<file path="src/rtl/multicycle_main_ctrl_pkg.sv">
// Shared constants for the multi-cycle MIPS main control, the ALU control
// decoder and the datapath: opcodes, ALU_OP encodings, mux selects, state codes.
package multicycle_main_ctrl_pkg;

  // Opcode field values
  localparam logic [5:0] OP_RTYPE = 6'b000000;
  localparam logic [5:0] OP_LW    = 6'b100011;
  localparam logic [5:0] OP_SW    = 6'b101011;
  localparam logic [5:0] OP_BEQ   = 6'b000100;
  localparam logic [5:0] OP_J     = 6'b000010;
  localparam logic [5:0] OP_ADDI  = 6'b001000;

  // ALU_OP encodings seen by the ALU control decoder
  localparam logic [1:0] ALUOP_ADD   = 2'b00;
  localparam logic [1:0] ALUOP_SUB   = 2'b01;
  localparam logic [1:0] ALUOP_FUNCT = 2'b10;

  // ALUSrcB selects
  localparam logic [1:0] SRCB_REG   = 2'b00;
  localparam logic [1:0] SRCB_FOUR  = 2'b01;
  localparam logic [1:0] SRCB_IMM   = 2'b10;
  localparam logic [1:0] SRCB_IMMSH = 2'b11;

  // PCSource selects
  localparam logic [1:0] PCSRC_ALU    = 2'b00;
  localparam logic [1:0] PCSRC_ALUOUT = 2'b01;
  localparam logic [1:0] PCSRC_JUMP   = 2'b10;

  // State codes (also exported on the State debug port)
  typedef enum logic [3:0] {
    ST_IDLE      = 4'd0,
    ST_FETCH     = 4'd1,
    ST_DECODE    = 4'd2,
    ST_MEM_ADDR  = 4'd3,
    ST_MEM_RD    = 4'd4,
    ST_MEM_WB    = 4'd5,
    ST_MEM_WR    = 4'd6,
    ST_R_EXEC    = 4'd7,
    ST_R_WB      = 4'd8,
    ST_BRANCH    = 4'd9,
    ST_JUMP      = 4'd10,
    ST_ADDI_EXEC = 4'd11,
    ST_ADDI_WB   = 4'd12
  } state_e;

  // True when the opcode is one this controller executes
  function automatic logic op_supported(input logic [5:0] op, input logic en_addi);
    logic ok;
    ok = 1'b0;
    case (op)
      OP_RTYPE, OP_LW, OP_SW, OP_BEQ, OP_J: ok = 1'b1;
      OP_ADDI:                              ok = en_addi;
      default:                              ok = 1'b0;
    endcase
    return ok;
  endfunction

endpackage

</file>
<file path="src/rtl/multicycle_main_ctrl.sv">
// Multi-cycle MIPS main control FSM. Steps each instruction through
// fetch/decode/execute/memory/writeback and drives datapath enables, mux
// selects and ALU_OP. Memory accesses stall on Mem_Ready.
//
// Handshake: a memory access (FETCH, MEM_RD, MEM_WR) holds its request
// asserted until the cycle in which Mem_Ready=1; that cycle completes the
// access and the FSM leaves the state on the following clock edge.
module multicycle_main_ctrl
  import multicycle_main_ctrl_pkg::*;
#(
  parameter logic ENABLE_ADDI = 1'b1
) (
  input  logic       clk_i,
  input  logic       rst_i,
  input  logic [5:0] Op,
  input  logic       Mem_Ready,
  output logic       PCWrite,
  output logic       PCWriteCond,
  output logic [1:0] PCSource,
  output logic       IorD,
  output logic       MemRead,
  output logic       MemWrite,
  output logic       IRWrite,
  output logic       MemtoReg,
  output logic       RegDst,
  output logic       RegWrite,
  output logic       ALUSrcA,
  output logic [1:0] ALUSrcB,
  output logic [1:0] ALU_OP,
  output logic       Instr_Done,
  output logic       Illegal_Op,
  output logic [3:0] State
);

  state_e r_state;
  state_e w_next;
  logic   w_supported;

  assign w_supported = op_supported(Op, ENABLE_ADDI);
  assign State       = r_state;

  // State register; reset drops straight to IDLE, abandoning any instruction
  always_ff @(posedge clk_i or posedge rst_i) begin
    if (rst_i) r_state <= ST_IDLE;
    else       r_state <= w_next;
  end

  // Next-state: opcode dispatch in DECODE, stalls on Mem_Ready in memory states
  always_comb begin
    w_next = ST_IDLE;
    case (r_state)
      ST_IDLE:      w_next = ST_FETCH;
      ST_FETCH:     w_next = Mem_Ready ? ST_DECODE : ST_FETCH;
      ST_DECODE: begin
        case (Op)
          OP_RTYPE:      w_next = ST_R_EXEC;
          OP_LW, OP_SW:  w_next = ST_MEM_ADDR;
          OP_BEQ:        w_next = ST_BRANCH;
          OP_J:          w_next = ST_JUMP;
          OP_ADDI:       w_next = ENABLE_ADDI ? ST_ADDI_EXEC : ST_FETCH;
          default:       w_next = ST_FETCH;
        endcase
      end
      ST_MEM_ADDR:  w_next = (Op == OP_LW) ? ST_MEM_RD : ST_MEM_WR;
      ST_MEM_RD:    w_next = Mem_Ready ? ST_MEM_WB : ST_MEM_RD;
      ST_MEM_WB:    w_next = ST_FETCH;
      ST_MEM_WR:    w_next = Mem_Ready ? ST_FETCH : ST_MEM_WR;
      ST_R_EXEC:    w_next = ST_R_WB;
      ST_R_WB:      w_next = ST_FETCH;
      ST_BRANCH:    w_next = ST_FETCH;
      ST_JUMP:      w_next = ST_FETCH;
      ST_ADDI_EXEC: w_next = ST_ADDI_WB;
      ST_ADDI_WB:   w_next = ST_FETCH;
      default:      w_next = ST_IDLE;
    endcase
  end

  // Output decode from state; FETCH write enables and MEM_WR completion gated by Mem_Ready
  always_comb begin
    PCWrite     = 1'b0;
    PCWriteCond = 1'b0;
    PCSource    = PCSRC_ALU;
    IorD        = 1'b0;
    MemRead     = 1'b0;
    MemWrite    = 1'b0;
    IRWrite     = 1'b0;
    MemtoReg    = 1'b0;
    RegDst      = 1'b0;
    RegWrite    = 1'b0;
    ALUSrcA     = 1'b0;
    ALUSrcB     = SRCB_REG;
    ALU_OP      = ALUOP_ADD;
    Instr_Done  = 1'b0;
    Illegal_Op  = 1'b0;
    case (r_state)
      ST_FETCH: begin
        MemRead = 1'b1;
        ALUSrcB = SRCB_FOUR;
        IRWrite = Mem_Ready;
        PCWrite = Mem_Ready;
      end
      ST_DECODE: begin
        ALUSrcB    = SRCB_IMMSH;
        Illegal_Op = ~w_supported;
      end
      ST_MEM_ADDR, ST_ADDI_EXEC: begin
        ALUSrcA = 1'b1;
        ALUSrcB = SRCB_IMM;
      end
      ST_MEM_RD: begin
        MemRead = 1'b1;
        IorD    = 1'b1;
      end
      ST_MEM_WR: begin
        MemWrite   = 1'b1;
        IorD       = 1'b1;
        Instr_Done = Mem_Ready;
      end
      ST_MEM_WB: begin
        RegWrite   = 1'b1;
        MemtoReg   = 1'b1;
        Instr_Done = 1'b1;
      end
      ST_R_EXEC: begin
        ALUSrcA = 1'b1;
        ALU_OP  = ALUOP_FUNCT;
      end
      ST_R_WB: begin
        RegWrite   = 1'b1;
        RegDst     = 1'b1;
        Instr_Done = 1'b1;
      end
      ST_BRANCH: begin
        ALUSrcA     = 1'b1;
        ALU_OP      = ALUOP_SUB;
        PCWriteCond = 1'b1;
        PCSource    = PCSRC_ALUOUT;
        Instr_Done  = 1'b1;
      end
      ST_JUMP: begin
        PCWrite    = 1'b1;
        PCSource   = PCSRC_JUMP;
        Instr_Done = 1'b1;
      end
      ST_ADDI_WB: begin
        RegWrite   = 1'b1;
        Instr_Done = 1'b1;
      end
      default: ;
    endcase
  end

endmodule

</file>
<file path="config.mk">
export PLATFORM = asap7
export DESIGN_NAME = multicycle_main_ctrl
export DESIGN_NICKNAME = d
export VERILOG_FILES = /design/src/rtl/multicycle_main_ctrl_pkg.sv /design/src/rtl/multicycle_main_ctrl.sv
export SDC_FILE = /design/constraint.sdc
export NUM_CORES = 1
export LEC_CHECK = 0
export BUFFER_PORTS_ARGS = -buffer_cell BUFx2_ASAP7_75t_R
export CAP_MARGIN = 25
export CORE_MARGIN = 2
export CORE_UTILIZATION = 35
export CORNER = TC
export DETAILED_ROUTE_END_ITERATION = 10
export SLEW_MARGIN = 5
export SYNTH_ARGS = -nofsm -noshare
export SYNTH_HDL_FRONTEND = slang
export SYNTH_SLANG_ARGS = --single-unit
</file>
<file path="constraint.sdc">
# times in ps, capacitances in fF
create_clock -name clk_i -period 260 [get_ports clk_i]
set_clock_uncertainty 10 [all_clocks]
set_input_delay 52 -clock clk_i [delete_from_list [all_inputs] [get_ports clk_i]]
set_output_delay 52 -clock clk_i [all_outputs]
set_load 5 [all_outputs]
</file>
# ---- Yosys cells after proc, flatten, opt, wreduce, memory -nomap -nowiden
# Index checks and enable logic that the tools add are counted.
dict set report word_totals {
  ff_bits 4
  latchBits 0
  ram_bits 0
  mem_bits_ro 0
  in_bits 9
  output_inout_bits 22
  mem_count 0
}
dict set report classes {
  add_sub_neg 0
  mul 0
  n_div 0
  order_cmp 0
  n_eq_ne 17
  n_shift 0
  muxes 22
  bitwise 1
  n_reduce_logical 11
}
# cell count
set ops {}
lappend ops {{$pmux W4 S8} 1}
lappend ops {{$eq A4 B4 Y1 const B} 5}
lappend ops {{$pmux W4 S5} 1}
lappend ops {{$eq A4 B3 Y1 const B} 4}
lappend ops {{$eq A6 B6 Y1 const B} 2}
lappend ops {{$mux W1} 12}
lappend ops {{$reduce_or A6 Y1} 2}
lappend ops {{$eq A4 B2 Y1 const B} 2}
lappend ops {{$pmux W2 S2} 2}
lappend ops {{$reduce_or A2 Y1} 4}
lappend ops {{$eq A6 B2 Y1 const B} 1}
lappend ops {{$eq A6 B3 Y1 const B} 1}
lappend ops {{$eq A6 B4 Y1 const B} 1}
lappend ops {{$logic_not A6 Y1} 1}
lappend ops {{$pmux W2 S3} 1}
lappend ops {{$reduce_or A5 Y1} 1}
lappend ops {{$eq A4 B1 Y1 const B} 1}
lappend ops {{$logic_not A4 Y1} 1}
lappend ops {{$mux W2} 2}
lappend ops {{$pmux W1 S2} 2}
lappend ops {{$reduce_or A4 Y1} 1}
lappend ops {{$mux W3} 1}
lappend ops {{$reduce_or A3 Y1} 1}
lappend ops {{$not A1 Y1} 1}

# ---- Depth between registers and ports, before layout
# Gate-level depths: netlist (run 1).
dict set report logic_depth {
  word_depth 5
  depth_mapped 5
}

# ---- Worst setup path after synthesis (run 1)
# OpenSTA, ideal clock, no wires.
dict set report synth_path {
  path_type {reg-to-output}
  startpoint {reg r_state[0], in the netlist State[0]}
  endpoint {out ALU_OP[0]}
  arrival_time_ps 222.2
  path_slack_ps -24.2
  stages_incl_launch_ff 5
  n_path_buf 1
  path_cell_list {DFFASRHQNx1 -> INVx2 -> AND2x2 -> AND3x1 -> BUFx2}
}
dict set report synth_between {
  elab_chain_len 2
}
# element line_no
set synth_lines {}
lappend synth_lines {{start: declaration} multicycle_main_ctrl.sv:35} ;# state_e r_state;
lappend synth_lines {{start signal: assignment} multicycle_main_ctrl.sv:45} ;# else r_state <= w_next;
lappend synth_lines {{$eq A4 B4 Y1 / $eq A4 B3 Y1 (equally long branches)} multicycle_main_ctrl.sv:95} ;# case (r_state)
lappend synth_lines {{$pmux W2 S2 (*)} multicycle_main_ctrl.sv:95}
lappend synth_lines {{end: declaration} multicycle_main_ctrl.sv:29} ;# output logic [1:0] ALU_OP,
# Every way passes the cells marked *; elsewhere a longest branch is shown, timed or not.

# ---- Worst setup path after layout (run 1)
dict set report layout_path {
  startpoint {reg r_state[0], in the netlist State[0]}
  endpoint {out Instr_Done}
}
dict set report layout_between {
  elab_chain_len 3
}
# element line_no
set layout_lines {}
lappend layout_lines {{$eq A4 B4 Y1 / $eq A4 B3 Y1 (equally long branches)} multicycle_main_ctrl.sv:95}
lappend layout_lines {{$reduce_or A5 Y1 (no source line)} --}
lappend layout_lines {{$pmux W1 S2 (*)} multicycle_main_ctrl.sv:95}
lappend layout_lines {{end: declaration} multicycle_main_ctrl.sv:30} ;# output logic Instr_Done,
# Marked as above.

==> results of run 1 <==
==> worst min path at each step <==
stage | from | end | slack [ps] | cells after the start
2_1_floorplan | rst_i | State[0]$_DFF_PP0_ | 29 | 1
3_3_place_gp | rst_i | State[1]$_DFF_PP0_ | 49 | 2
3_5_place_dp | rst_i | State[0]$_DFF_PP0_ | 48 | 2
4_1_cts | rst_i | State[1]$_DFF_PP0_ | 12 | 2
5_1_grt | rst_i | State[0]$_DFF_PP0_ | 12 | 2
6_report | rst_i | State[2]$_DFF_PP0_ | 11 | 2
==> through the flow <==
step / TNS (ps) / total power [W] / cell area [um^2] / setup WS, ps / std cells
after floorplan: 0 / 0.000225 / 8.86 / 0.208 / 80
after global placement: 0 / 0.000301 / 12.5 / 0.109 / 146
after detailed placement: -1.56 / 0.000300 / 12.5 / -1.56 / 146
after CTS: -258 / 0.000428 / 16.0 / -34.5 / 167
after global routing: -441 / 0.000450 / 16.6 / -39.4 / 170
final: -355 / 0.000436 / 16.6 / -36.1 / 170
==> cell type report <==
class                   instances  area share [%]
multi-input cells              57            39.0
inverters                       7            2.73
tie cells                       4            1.06
flip-flops and latches          4            9.15
clock buffers                   3            1.32
well taps                      34            5.98
repair buffers                 61            40.8
==> power groups by stage <==
stage	Clock [W]	Sequential, W	Combinational (W)
after CTS	0.0000186	0.0000334	0.000376
after detailed placement	0	0.0000374	0.000263
after global placement	0	0.0000371	0.000264
after global routing	0.0000197	0.0000340	0.000397
final	0.0000188	0.0000336	0.000383
after floorplan	0	0.0000369	0.000188
==> metal layers <==
layer	wire length, um	GRT usage (%)	vias to the layer above	share of wire (%)
M4	50	3.70	18	16
M1	-	-	391	-
M7	0	0	-	0
M2	100	8.83	539	33
M5	9	1.21	0	3.0
M6	0	0	0	0
M3	144	9.28	78	47
==> logic make-up (layout without fill, tap and decap cells) <==
logic type | after synthesis | count (layout) | share of synthesized area, %
simple gates | 37 | 37 | 42.3
xor+xnor | 1 | 1 | 1.91
flops | 4 | 4 | 18.1
other cells | 1 | 4 | 0.522
fa+ha+maj | 1 | 1 | 1.57
buf+inv | 15 | 71 | 11.3
compound gates | 18 | 18 | 24.3
==> layout by cell type, fill, tap and decap left out, types with 3 or more instances in the layout <==
cell	instances
OA211x2_ASAP7_75t_R	7
OA21x2_ASAP7_75t_R	4
AND3x1_ASAP7_75t_R	6
BUFx6f_ASAP7_75t_R	24
TIEHIx1_ASAP7_75t_R	4
AO21x1_ASAP7_75t_R	3
BUFx2_ASAP7_75t_R	15
AND4x1_ASAP7_75t_R	4
BUFx3_ASAP7_75t_R	23
AND2x2_ASAP7_75t_R	6
OR4x1_ASAP7_75t_R	3
DFFASRHQNx1_ASAP7_75t_R	4
OR3x1_ASAP7_75t_R	3
NOR2x1_ASAP7_75t_R	3
INVx1_ASAP7_75t_R	3
==> repair_timing <==
item / 4_1_cts / 5_1_grt
pin swaps: 7 / 8
cloned: 2 / 0
resized for setup: 59 / 6
setup endpoints to repair: 18 / 19
setup buffers: 16 / 4
==> impl_metrics.py, run 1 <==
metrics = {
    "timing": {
        "worstMarginPinSlew_ps": 48.3,
        "grt_setup_unrepaired": "true",
        "finalCritPeriodShare_pct": 114,
        "timing.slew.headroom_pct": 84.9,
        "maxClockFrequency_mhz": 3380,
        "layout_setup_ws_ps": -36.1,
        "drv_slew": 0,
        "finalCriticalPeriod_ps": 296,
        "timing_hold_violations_final": 0,
        "report.final.setup_viol": 18,
        "whs_ps": 11.3,
    },
    "power": {
        "vdd_drop_max_mv": 10.4,
        "power_density_nw_per_um2": 26300,
        "switching_share_pct": 43.6,
        "power_frac_seq_pct": 7.7,
        "intPower_w": 0.000246,
        "total_leakage_power_nw": 20.0,
        "clock_power_share_pct": 4.3,
        "switchingPower_w": 0.000190,
        "comb_power_share_pct": 88.0,
    },
    "logic_synthesis": {
        "syn-instance-count": 77,
        "postSynth.topFlopCell": "DFFASRHQNx1_ASAP7_75t_R",
        "asyncSetResetFlopFracSynth_pct": 100,
        "netlist-cell-type-count": 26,
        "sequential_area_share_after_synthesis_pct": 18.1,
        "ys_top_cells_by_area": "DFFASRHQNx1_ASAP7_75t_R (18%), OA211x2_ASAP7_75t_R (9.7%), AND2x2_ASAP7_75t_R (8.3%), AND3x1_ASAP7_75t_R (8.3%), BUFx2_ASAP7_75t_R (6.1%)",
        "synthDominantAreaCellType": "DFFASRHQNx1_ASAP7_75t_R",
        "ff_latch_count_synth": 4,
        "yosys.area.top_type_share_pct": 18.1,
        "syn_avg_cell_area_um2": 0.109,
        "synthTopCellsByCount": "AND2x2_ASAP7_75t_R (8), AND3x1_ASAP7_75t_R (8), BUFx2_ASAP7_75t_R (7), OA211x2_ASAP7_75t_R (7)",
        "synth_warnings": 1,
        "synth_area_um2": 8.38,
    },
    "route": {
        "remaining_drc_errors": 0,
        "routed_wire_length_per_instance_um": 1.79,
        "detailedRoute.firstPassIterationCount": 2,
        "drt_iter0_drc": 19,
        "vias_per_cell": 6.04,
        "vias": 1026,
        "routed_wirelength_um": 304,
        "postRouteAntennaNets": 0,
    },
    "setup_path": {
        "crit_cells": 5,
        "worst-endpoint-required_ps": 198,
        "critPathCapture": "Instr_Done",
        "path_delay_family": "flip-flops",
        "worst-setup-path-type": "register to primary output",
        "critical-path-slowest-cell": "DFFASRHQNx1_ASAP7_75t_R",
        "timing.critical_path.from": "State[0]$_DFF_PP0_",
        "cells_along_the_critical_path": "BUFx6f -> AND3x1 -> OA211x2 -> AO21x1 -> BUFx3",
        "critical_path.max_fanout": 5,
        "r2r_slack_ps": 12,
        "critPathCaptureType": "primary output",
        "cpPeakStageDelay_ps": 73,
        "r2r_start": "State[0]$_DFF_PP0_",
        "rr_endpoint": "State[0]$_DFF_PP0_",
        "startpoint_type": "register",
        "critical_path.n_buffers_inverters": 2,
        "worst-r2r-cell-count": 5,
        "arrival_ps": 234,
    },
    "finish": {
        "n_antenna_cell": 0,
        "num-nets-final": 147,
        "layout.area.seq_um2": 1.52,
        "largest_register_ffs": 4,
        "layout-area-overhead-vs-synth_pct": 97.8,
        "filler_cell_count": 123,
        "finalCoreUtilization_pct": 75.1,
        "drive_above_1_share_pct": 69.9,
        "multi_input_comb_area_um2": 6.46,
    },
    "die": {
        "die_area_um2": 79.1,
        "die_height_um": 8.89,
        "row_count": 17,
        "initial_core_util_pct": 38.0,
        "core_um2": 22.1,
        "chip_width_um": 8.89,
        "pin_count": 31,
    },
    "placed_design": {
        "hpwl_um": 209,
        "numPortBuffers": 30,
        "gp_routability_congestion": 0.527,
    },
    "clocking": {
        "clock_sink_count": 4,
        "cts_max_path_buffers": 2,
        "cts_htree_levels": 1,
        "cts_buffers": 3,
        "worst_skew_pair.late_latency_ps": 34,
        "cell_at_the_root_of_the_clock_tree": "BUFx2_ASAP7_75t_R",
        "holdBufCountCts": 0,
        "clkTransAtPathRegs_ps": 10,
        "cts_tree": "done",
    },
    "global_routing": {
        "first_global_vias": 977,
        "maximum_number_of_pins_on_one_net_before_global_route_repair": 9,
        "grtUsageTotal_pct": 4.71,
        "globalRouteOverflowTotal": 0,
        "wire_length_of_the_first_global_routing_pass_um": 477,
    },
    "status": {
        "failed_checks": "negative setup slack",
        "outcome": "finished with violations",
    },
    "worst_hold_path": {
        "worst_hold_path_type": "input port to asynchronous set/reset pin",
    },
    "job": {
        "max_cap_viol_count": 0,
    },
}
(Power assumes the default switching activity.)
==> run 2: changes to the inputs <==
BUFFER_PORTS_ARGS = -buffer_cell BUFx4_ASAP7_75t_R   (was -buffer_cell BUFx2_ASAP7_75t_R)
==> impl_metrics.py, run 2 (same netlist as run 1, synthesis figures left out) <==
metrics = {
    "route": {
        "postRouteAntennaNets": 0,
        "drt_iter0_drc": 20,
        "detailedRoute.firstPassIterationCount": 2,
        "vias": 1022,
        "routed_wire_length_per_instance_um": 1.63,
        "remaining_drc_errors": 0,
        "wl_m2_um": 103,
        "routed_wirelength_um": 291,
        "vias_per_cell": 5.74,
        "m4RoutedLength_um": 41,
        "m3_routed_wl_um": 131,
    },
    "timing": {
        "finalCriticalPeriod_ps": 294,
        "grt_setup_unrepaired": "true",
        "layout_setup_ws_ps": -34.2,
        "timing.slew.headroom_pct": 84.6,
        "finalCritPeriodShare_pct": 113,
        "drv_slew": 0,
        "report.final.setup_viol": 19,
        "worstMarginPinSlew_ps": 49.2,
        "maxClockFrequency_mhz": 3400,
        "timing_hold_violations_final": 0,
    },
    "finish": {
        "top_library_cells_by_usage_in_the_layout_fill_and_taps_aside": "BUFx6f_ASAP7_75t_R (25), BUFx3_ASAP7_75t_R (25), BUFx4_ASAP7_75t_R (15), AND2x2_ASAP7_75t_R (7), OA211x2_ASAP7_75t_R (7)",
        "n_antenna_cell": 0,
        "stdcell_count": 178,
        "drive_above_1_share_pct": 71.5,
        "finalCoreUtilization_pct": 79.3,
        "num-nets-final": 155,
        "filler_cell_count": 106,
        "layout-area-overhead-vs-synth_pct": 109,
        "largest_register_ffs": 4,
    },
    "die": {
        "initial_core_util_pct": 38.0,
        "core_um2": 22.1,
        "die_height_um": 8.89,
        "chip_width_um": 8.89,
        "die_area_um2": 79.1,
        "row_count": 17,
        "pin_count": 31,
    },
    "setup_path": {
        "cpPeakStageDelay_ps": 73,
        "worst-setup-path-type": "register to primary output",
        "path_common_cell": "BUFx6f_ASAP7_75t_R",
        "arrival_ps": 232,
        "cells_along_the_critical_path": "BUFx6f -> AND3x1 -> OA211x2 -> AO21x1 -> BUFx6f",
        "path_delay_family": "flip-flops",
        "critical-path-slowest-cell": "DFFASRHQNx1_ASAP7_75t_R",
        "startpoint_type": "register",
        "r2r_start": "State[0]$_DFF_PP0_",
        "critical_path.n_buffers_inverters": 2,
        "critical_path.max_fanout": 5,
        "worst-endpoint-required_ps": 198,
        "timing.critical_path.from": "State[0]$_DFF_PP0_",
        "critPathCaptureType": "primary output",
    },
    "status": {
        "failed_checks": "negative setup slack",
        "outcome": "finished with violations",
    },
    "clocking": {
        "cts_buffers": 3,
        "cts_htree_levels": 1,
        "worst_skew_pair.late_latency_ps": 34,
        "holdBufCountCts": 0,
        "cts_max_path_buffers": 2,
        "cts_tree": "done",
        "clkTransAtPathRegs_ps": 9,
        "clock_sink_count": 4,
        "cell_at_the_root_of_the_clock_tree": "BUFx2_ASAP7_75t_R",
    },
    "global_routing": {
        "grtUsageTotal_pct": 4.65,
        "wire_length_of_the_first_global_routing_pass_um": 471,
        "globalRouteOverflowTotal": 0,
        "first_global_vias": 982,
        "maximum_number_of_pins_on_one_net_before_global_route_repair": 8,
    },
    "job": {
        "max_cap_viol_count": 0,
    },
    "power": {
        "total_leakage_power_nw": 21.3,
        "power_density_nw_per_um2": 26300,
        "vdd_drop_max_mv": 9.81,
    },
    "placed_design": {
        "numPortBuffers": 30,
        "dp_cells": 152,
        "placement.setup.worst_slack_ps": -3.72,
        "gp_routability_congestion": 0.526,
        "hpwl_um": 213,
    },
    "worst_hold_path": {
        "worst_hold_path_type": "input port to asynchronous set/reset pin",
    },
}
[run 2: changes by cell type in the layout (fill, tap and decap cells not counted), sizes merged]
cell,previous run,this run
BUF,64,72
[run 2: timing repair]
item / CTS / global route
gates resized for setup: 43 / 3
gates cloned: 3 / 0
setup buffers: 15 / 5
endpoints found under the setup margin: 19 / 19
pin swaps: 14 / 4
[run 2: final timing paths]
check,end,slack (ps),depth (start not counted)
worst max register to register,State[0]$_DFF_PP0_,-6,6
max in group asynchronous,State[0]$_DFF_PP0_,208,2
worst min-delay path,State[3]$_DFF_PP0_,20,2
worst max-delay path,Instr_Done,-34,5
worst min register to register,State[3]$_DFF_PP0_,98,3
min in group clk_i,State[1]$_DFF_PP0_,76,4
[run 2: metal layers]
layer	vias to the layer above	global-route usage [%]	share of wire (%)
M6	0	0	0
M5	0	1.95	5.2
M4	16	3.44	14
M1	407	-	-
M2	534	9.14	35
M7	-	0	0
M3	65	8.38	45
[run 2: stage by stage]
stage / hold slack, ps / area, um^2 / TNS (ps) / power (W)
6_report: 20.1 / 17.5 / -356 / 0.000461
2_1_floorplan: 29.5 / 8.86 / 0 / 0.000225
3_3_place_gp: 55.4 / 13.9 / -6.70 / 0.000332
3_5_place_dp: 56.1 / 13.9 / -5.79 / 0.000331
4_1_cts: 20.3 / 16.9 / -271 / 0.000440
5_1_grt: 20.4 / 17.5 / -459 / 0.000475
[run 2: power breakdown]
part | internal (W) | total [W] | switching (W) | leakage [nW]
Clock | 0.0000116 | 0.0000183 | 0.00000670 | 0.205
Sequential | 0.0000272 | 0.0000339 | 0.00000676 | 0.643
Combinational | 0.000228 | 0.000408 | 0.000180 | 20.5
[run 2: layout make-up]
class | instances | area [um^2] | share of cell area, %
inverters | 7 | 0.496 | 2.83
repair buffers | 69 | 7.70 | 44.0
tie cells | 4 | 0.175 | 1.00
well taps | 34 | 0.991 | 5.67
clock buffers | 3 | 0.219 | 1.25
multi-input cells | 57 | 6.40 | 36.6
flip-flops and latches | 4 | 1.52 | 8.67
==> run 3: changes to the inputs <==
CORE_UTILIZATION = 47   (was 35)
HOLD_SLACK_MARGIN = 5.0   (was unset)
PLACE_DENSITY = 0.8   (was unset)
==> impl_metrics.py, run 3 <==
metrics = {
    "clocking": {
        "post-cts-setup-buffers": 11,
        "post_cts_resize_count": 52,
        "cell_at_the_root_of_the_clock_tree": "BUFx2_ASAP7_75t_R",
        "holdBufCountCts": 0,
        "cts_max_path_buffers": 2,
        "cts_buffers": 3,
        "cts_htree_levels": 1,
        "clock_sink_count": 4,
    },
    "logic_synthesis": {
        "synthDominantAreaCellType": "DFFASRHQNx1_ASAP7_75t_R",
        "sequential_area_share_after_synthesis_pct": 18.1,
        "ff_latch_count_synth": 4,
        "netlist-cell-type-count": 26,
        "ys_top_cells_by_area": "DFFASRHQNx1_ASAP7_75t_R (18%), OA211x2_ASAP7_75t_R (9.7%), AND2x2_ASAP7_75t_R (8.3%), AND3x1_ASAP7_75t_R (8.3%), BUFx2_ASAP7_75t_R (6.1%)",
        "yosys.area.top_type_share_pct": 18.1,
        "syn_avg_cell_area_um2": 0.109,
        "synth_warnings": 1,
        "postSynth.topFlopCell": "DFFASRHQNx1_ASAP7_75t_R",
        "synth_area_um2": 8.38,
        "asyncSetResetFlopFracSynth_pct": 100,
        "syn-instance-count": 77,
        "synthTopCellsByCount": "AND2x2_ASAP7_75t_R (8), AND3x1_ASAP7_75t_R (8), BUFx2_ASAP7_75t_R (7), OA211x2_ASAP7_75t_R (7)",
    },
    "placed_design": {
        "gp_routability_congestion": 0.506,
        "numPortBuffers": 30,
        "placement.setup.worst_slack_ps": -1.76,
        "dp_cells": 148,
        "hpwl_um": 222,
    },
    "die": {
        "chip_width_um": 8.22,
        "initial_core_util_pct": 49.8,
        "pin_count": 31,
        "row_count": 15,
        "die_height_um": 8.22,
    },
    "status": {
        "error": "[ERROR DPL-0033] detailed placement checks failed during check placement.",
        "outcome": "did not finish",
        "stop_stage": "clock tree synthesis (4_1_cts)",
    },
}
==> run 3: cell counts after synthesis <==
No cell type changed its count.
==> run 3: metrics by stage <==
stage,hold slack [ps],util [%],setup TNS (ps),instance area (um^2)
2_1_floorplan,29.5,-,0,8.86
3_3_place_gp,55.4,81.6,-1.72,13.7
3_5_place_dp,56.0,81.6,-3.37,13.7
==> run 3: cells by family after synthesis <==
group	share of synthesized area [%]
xor+xnor	1.91
simple gates	42.3
fa+ha+maj	1.57
buf+inv	11.3
other cells	0.522
flops	18.1
compound gates	24.3
==> run 4: changes to the inputs <==
CORE_AREA = 2 2 10.1 10.3   (was unset)
CORE_MARGIN = unset   (was 2)
CORE_UTILIZATION = unset   (was 47)
DIE_AREA = 0 0 12.1 12.3   (was unset)
HOLD_SLACK_MARGIN = unset   (was 5.0)
PLACE_DENSITY = unset   (was 0.8)
PLACE_DENSITY_LB_ADDON = 0.15   (was unset)
==> impl_metrics.py, run 4 (same netlist as run 1, synthesis figures left out) <==
metrics = {
    "timing": {
        "timing.slew.headroom_pct": 83.3,
        "report.final.setup_viol": 18,
        "grt_setup_unrepaired": "true",
        "timing_hold_violations_final": 0,
        "whs_ps": 19.7,
        "final.setup.tns_ps": -312,
        "drv_slew": 0,
        "worstMarginPinSlew_ps": 53.5,
        "layout_setup_ws_ps": -33.2,
        "finalCritPeriodShare_pct": 113,
        "finalCriticalPeriod_ps": 293,
        "maxClockFrequency_mhz": 3410,
    },
    "route": {
        "detailedRoute.firstPassIterationCount": 2,
        "routed_wire_length_per_instance_um": 1.59,
        "postRouteAntennaNets": 0,
        "vias": 980,
        "topRoutingLayerUsed": "M5",
        "m4RoutedLength_um": 22,
        "routed_wirelength_um": 317,
        "drt_iter0_drc": 19,
        "wl_m2_um": 119,
        "m3_routed_wl_um": 161,
        "vias_per_cell": 4.92,
        "remaining_drc_errors": 0,
    },
    "clocking": {
        "cts_tree": "done",
        "cell_at_the_root_of_the_clock_tree": "BUFx2_ASAP7_75t_R",
        "cts_max_path_buffers": 2,
        "clkTransAtPathRegs_ps": 9,
        "cts_htree_levels": 1,
        "clock_sink_count": 4,
        "cts_buffers": 3,
        "holdBufCountCts": 0,
        "worst_skew_pair.late_latency_ps": 34,
    },
    "status": {
        "outcome": "finished with violations",
        "failed_checks": "negative setup slack",
    },
    "finish": {
        "num-nets-final": 150,
        "n_antenna_cell": 0,
        "finalCoreUtilization_pct": 27.4,
        "top_library_cells_by_usage_in_the_layout_fill_and_taps_aside": "BUFx6f_ASAP7_75t_R (26), BUFx3_ASAP7_75t_R (22), BUFx4_ASAP7_75t_R (10), OA211x2_ASAP7_75t_R (7)",
        "largest_register_ffs": 4,
        "layout.area.seq_um2": 1.52,
        "filler_cell_count": 315,
        "layout-area-overhead-vs-synth_pct": 113,
        "multi_input_comb_area_um2": 6.46,
        "stdcell_count": 199,
        "drive_above_1_share_pct": 70.5,
        "layout_commonest_cell": "BUFx6f_ASAP7_75t_R",
    },
    "global_routing": {
        "globalRouteOverflowTotal": 0,
        "first_global_vias": 898,
        "grtUsageTotal_pct": 2.55,
        "maximum_number_of_pins_on_one_net_before_global_route_repair": 8,
        "wire_length_of_the_first_global_routing_pass_um": 481,
    },
    "placed_design": {
        "gp_routability_congestion": 0.520,
        "numPortBuffers": 30,
        "dp_cells": 180,
        "hpwl_um": 252,
    },
    "power": {
        "total_leakage_power_nw": 21.1,
        "power_density_nw_per_um2": 24700,
        "vdd_drop_max_mv": 3.32,
        "finalPower_w": 0.000441,
    },
    "setup_path": {
        "critical_path.max_fanout": 6,
        "worst-setup-path-type": "register to primary output",
        "critPathCaptureType": "primary output",
        "arrival_ps": 231,
        "startpoint_type": "register",
        "worst-endpoint-required_ps": 198,
    },
    "die": {
        "die_height_um": 12.3,
        "chip_width_um": 12.1,
        "initial_core_util_pct": 12.9,
        "row_count": 30,
        "pin_count": 31,
        "core_um2": 65.2,
        "die_area_um2": 149,
    },
    "job": {
        "max_cap_viol_count": 0,
    },
    "worst_hold_path": {
        "worst_hold_path_type": "input port to asynchronous set/reset pin",
    },
}
run 4: final timing paths:
kind	to	cells after the start	from	slack, ps
setup / recovery	Instr_Done	5	State[0]$_DFF_PP0_	-33
hold / removal	State[1]$_DFF_PP0_	2	rst_i	20
setup reg to reg	State[0]$_DFF_PP0_	7	State[1]$_DFF_PP0_	8
hold reg to reg	State[3]$_DFF_PP0_	3	State[3]$_DFF_PP0_	99
max in group asynchronous	State[3]$_DFF_PP0_	2	rst_i	208
min in group clk_i	State[2]$_DFF_PP0_	3	Op[1]	63
run 4: worst max-delay path, cell delays in order (launching register included):
cell                     delay (ps)
DFFASRHQNx1_ASAP7_75t_R          72
BUFx6f_ASAP7_75t_R               30
AND3x1_ASAP7_75t_R               16
OA211x2_ASAP7_75t_R              30
AO21x1_ASAP7_75t_R               25
BUFx6f_ASAP7_75t_R               21
run 4: metal layers:
metal,up-vias,track usage (%)
M7,-,0
M6,0,0
M5,0,1.18
M4,20,0.952
M3,47,5.30
M2,516,4.94
M1,397,-
run 4: layout make-up:
cell class | instances | share of cell area, %
Clock buffer | 3 | 1.22
Inverter | 7 | 2.53
Multi-Input combinational cell | 57 | 36.1
Sequential cell | 4 | 8.48
Tap cell | 60 | 9.79
Tie cell | 4 | 0.979
Timing Repair Buffer | 64 | 40.9
run 4: metrics by stage:
step / cell area (um^2) / worst slack (ps)
global placement: 14.9 / -4.29
CTS: 16.8 / -33.3
floorplan: 8.86 / 0.208
global route: 17.9 / -39.0
detailed placement: 14.9 / -2.25
finish: 17.9 / -33.2
run 4: report_power, final:
group	total [W]	switching [W]	internal, W
Combinational	0.000386	0.000174	0.000212
Sequential	0.0000368	0.00000962	0.0000272
Clock	0.0000182	0.00000666	0.0000116
run 4: what timing repair did:
item                                   4_1_cts  5_1_grt
resized for setup                           35       16
setup endpoints to repair                   18       20
setup buffers                                7        7
endpoints found under the hold margin        0        0
pin swaps                                    9        7
cloned                                       3        0
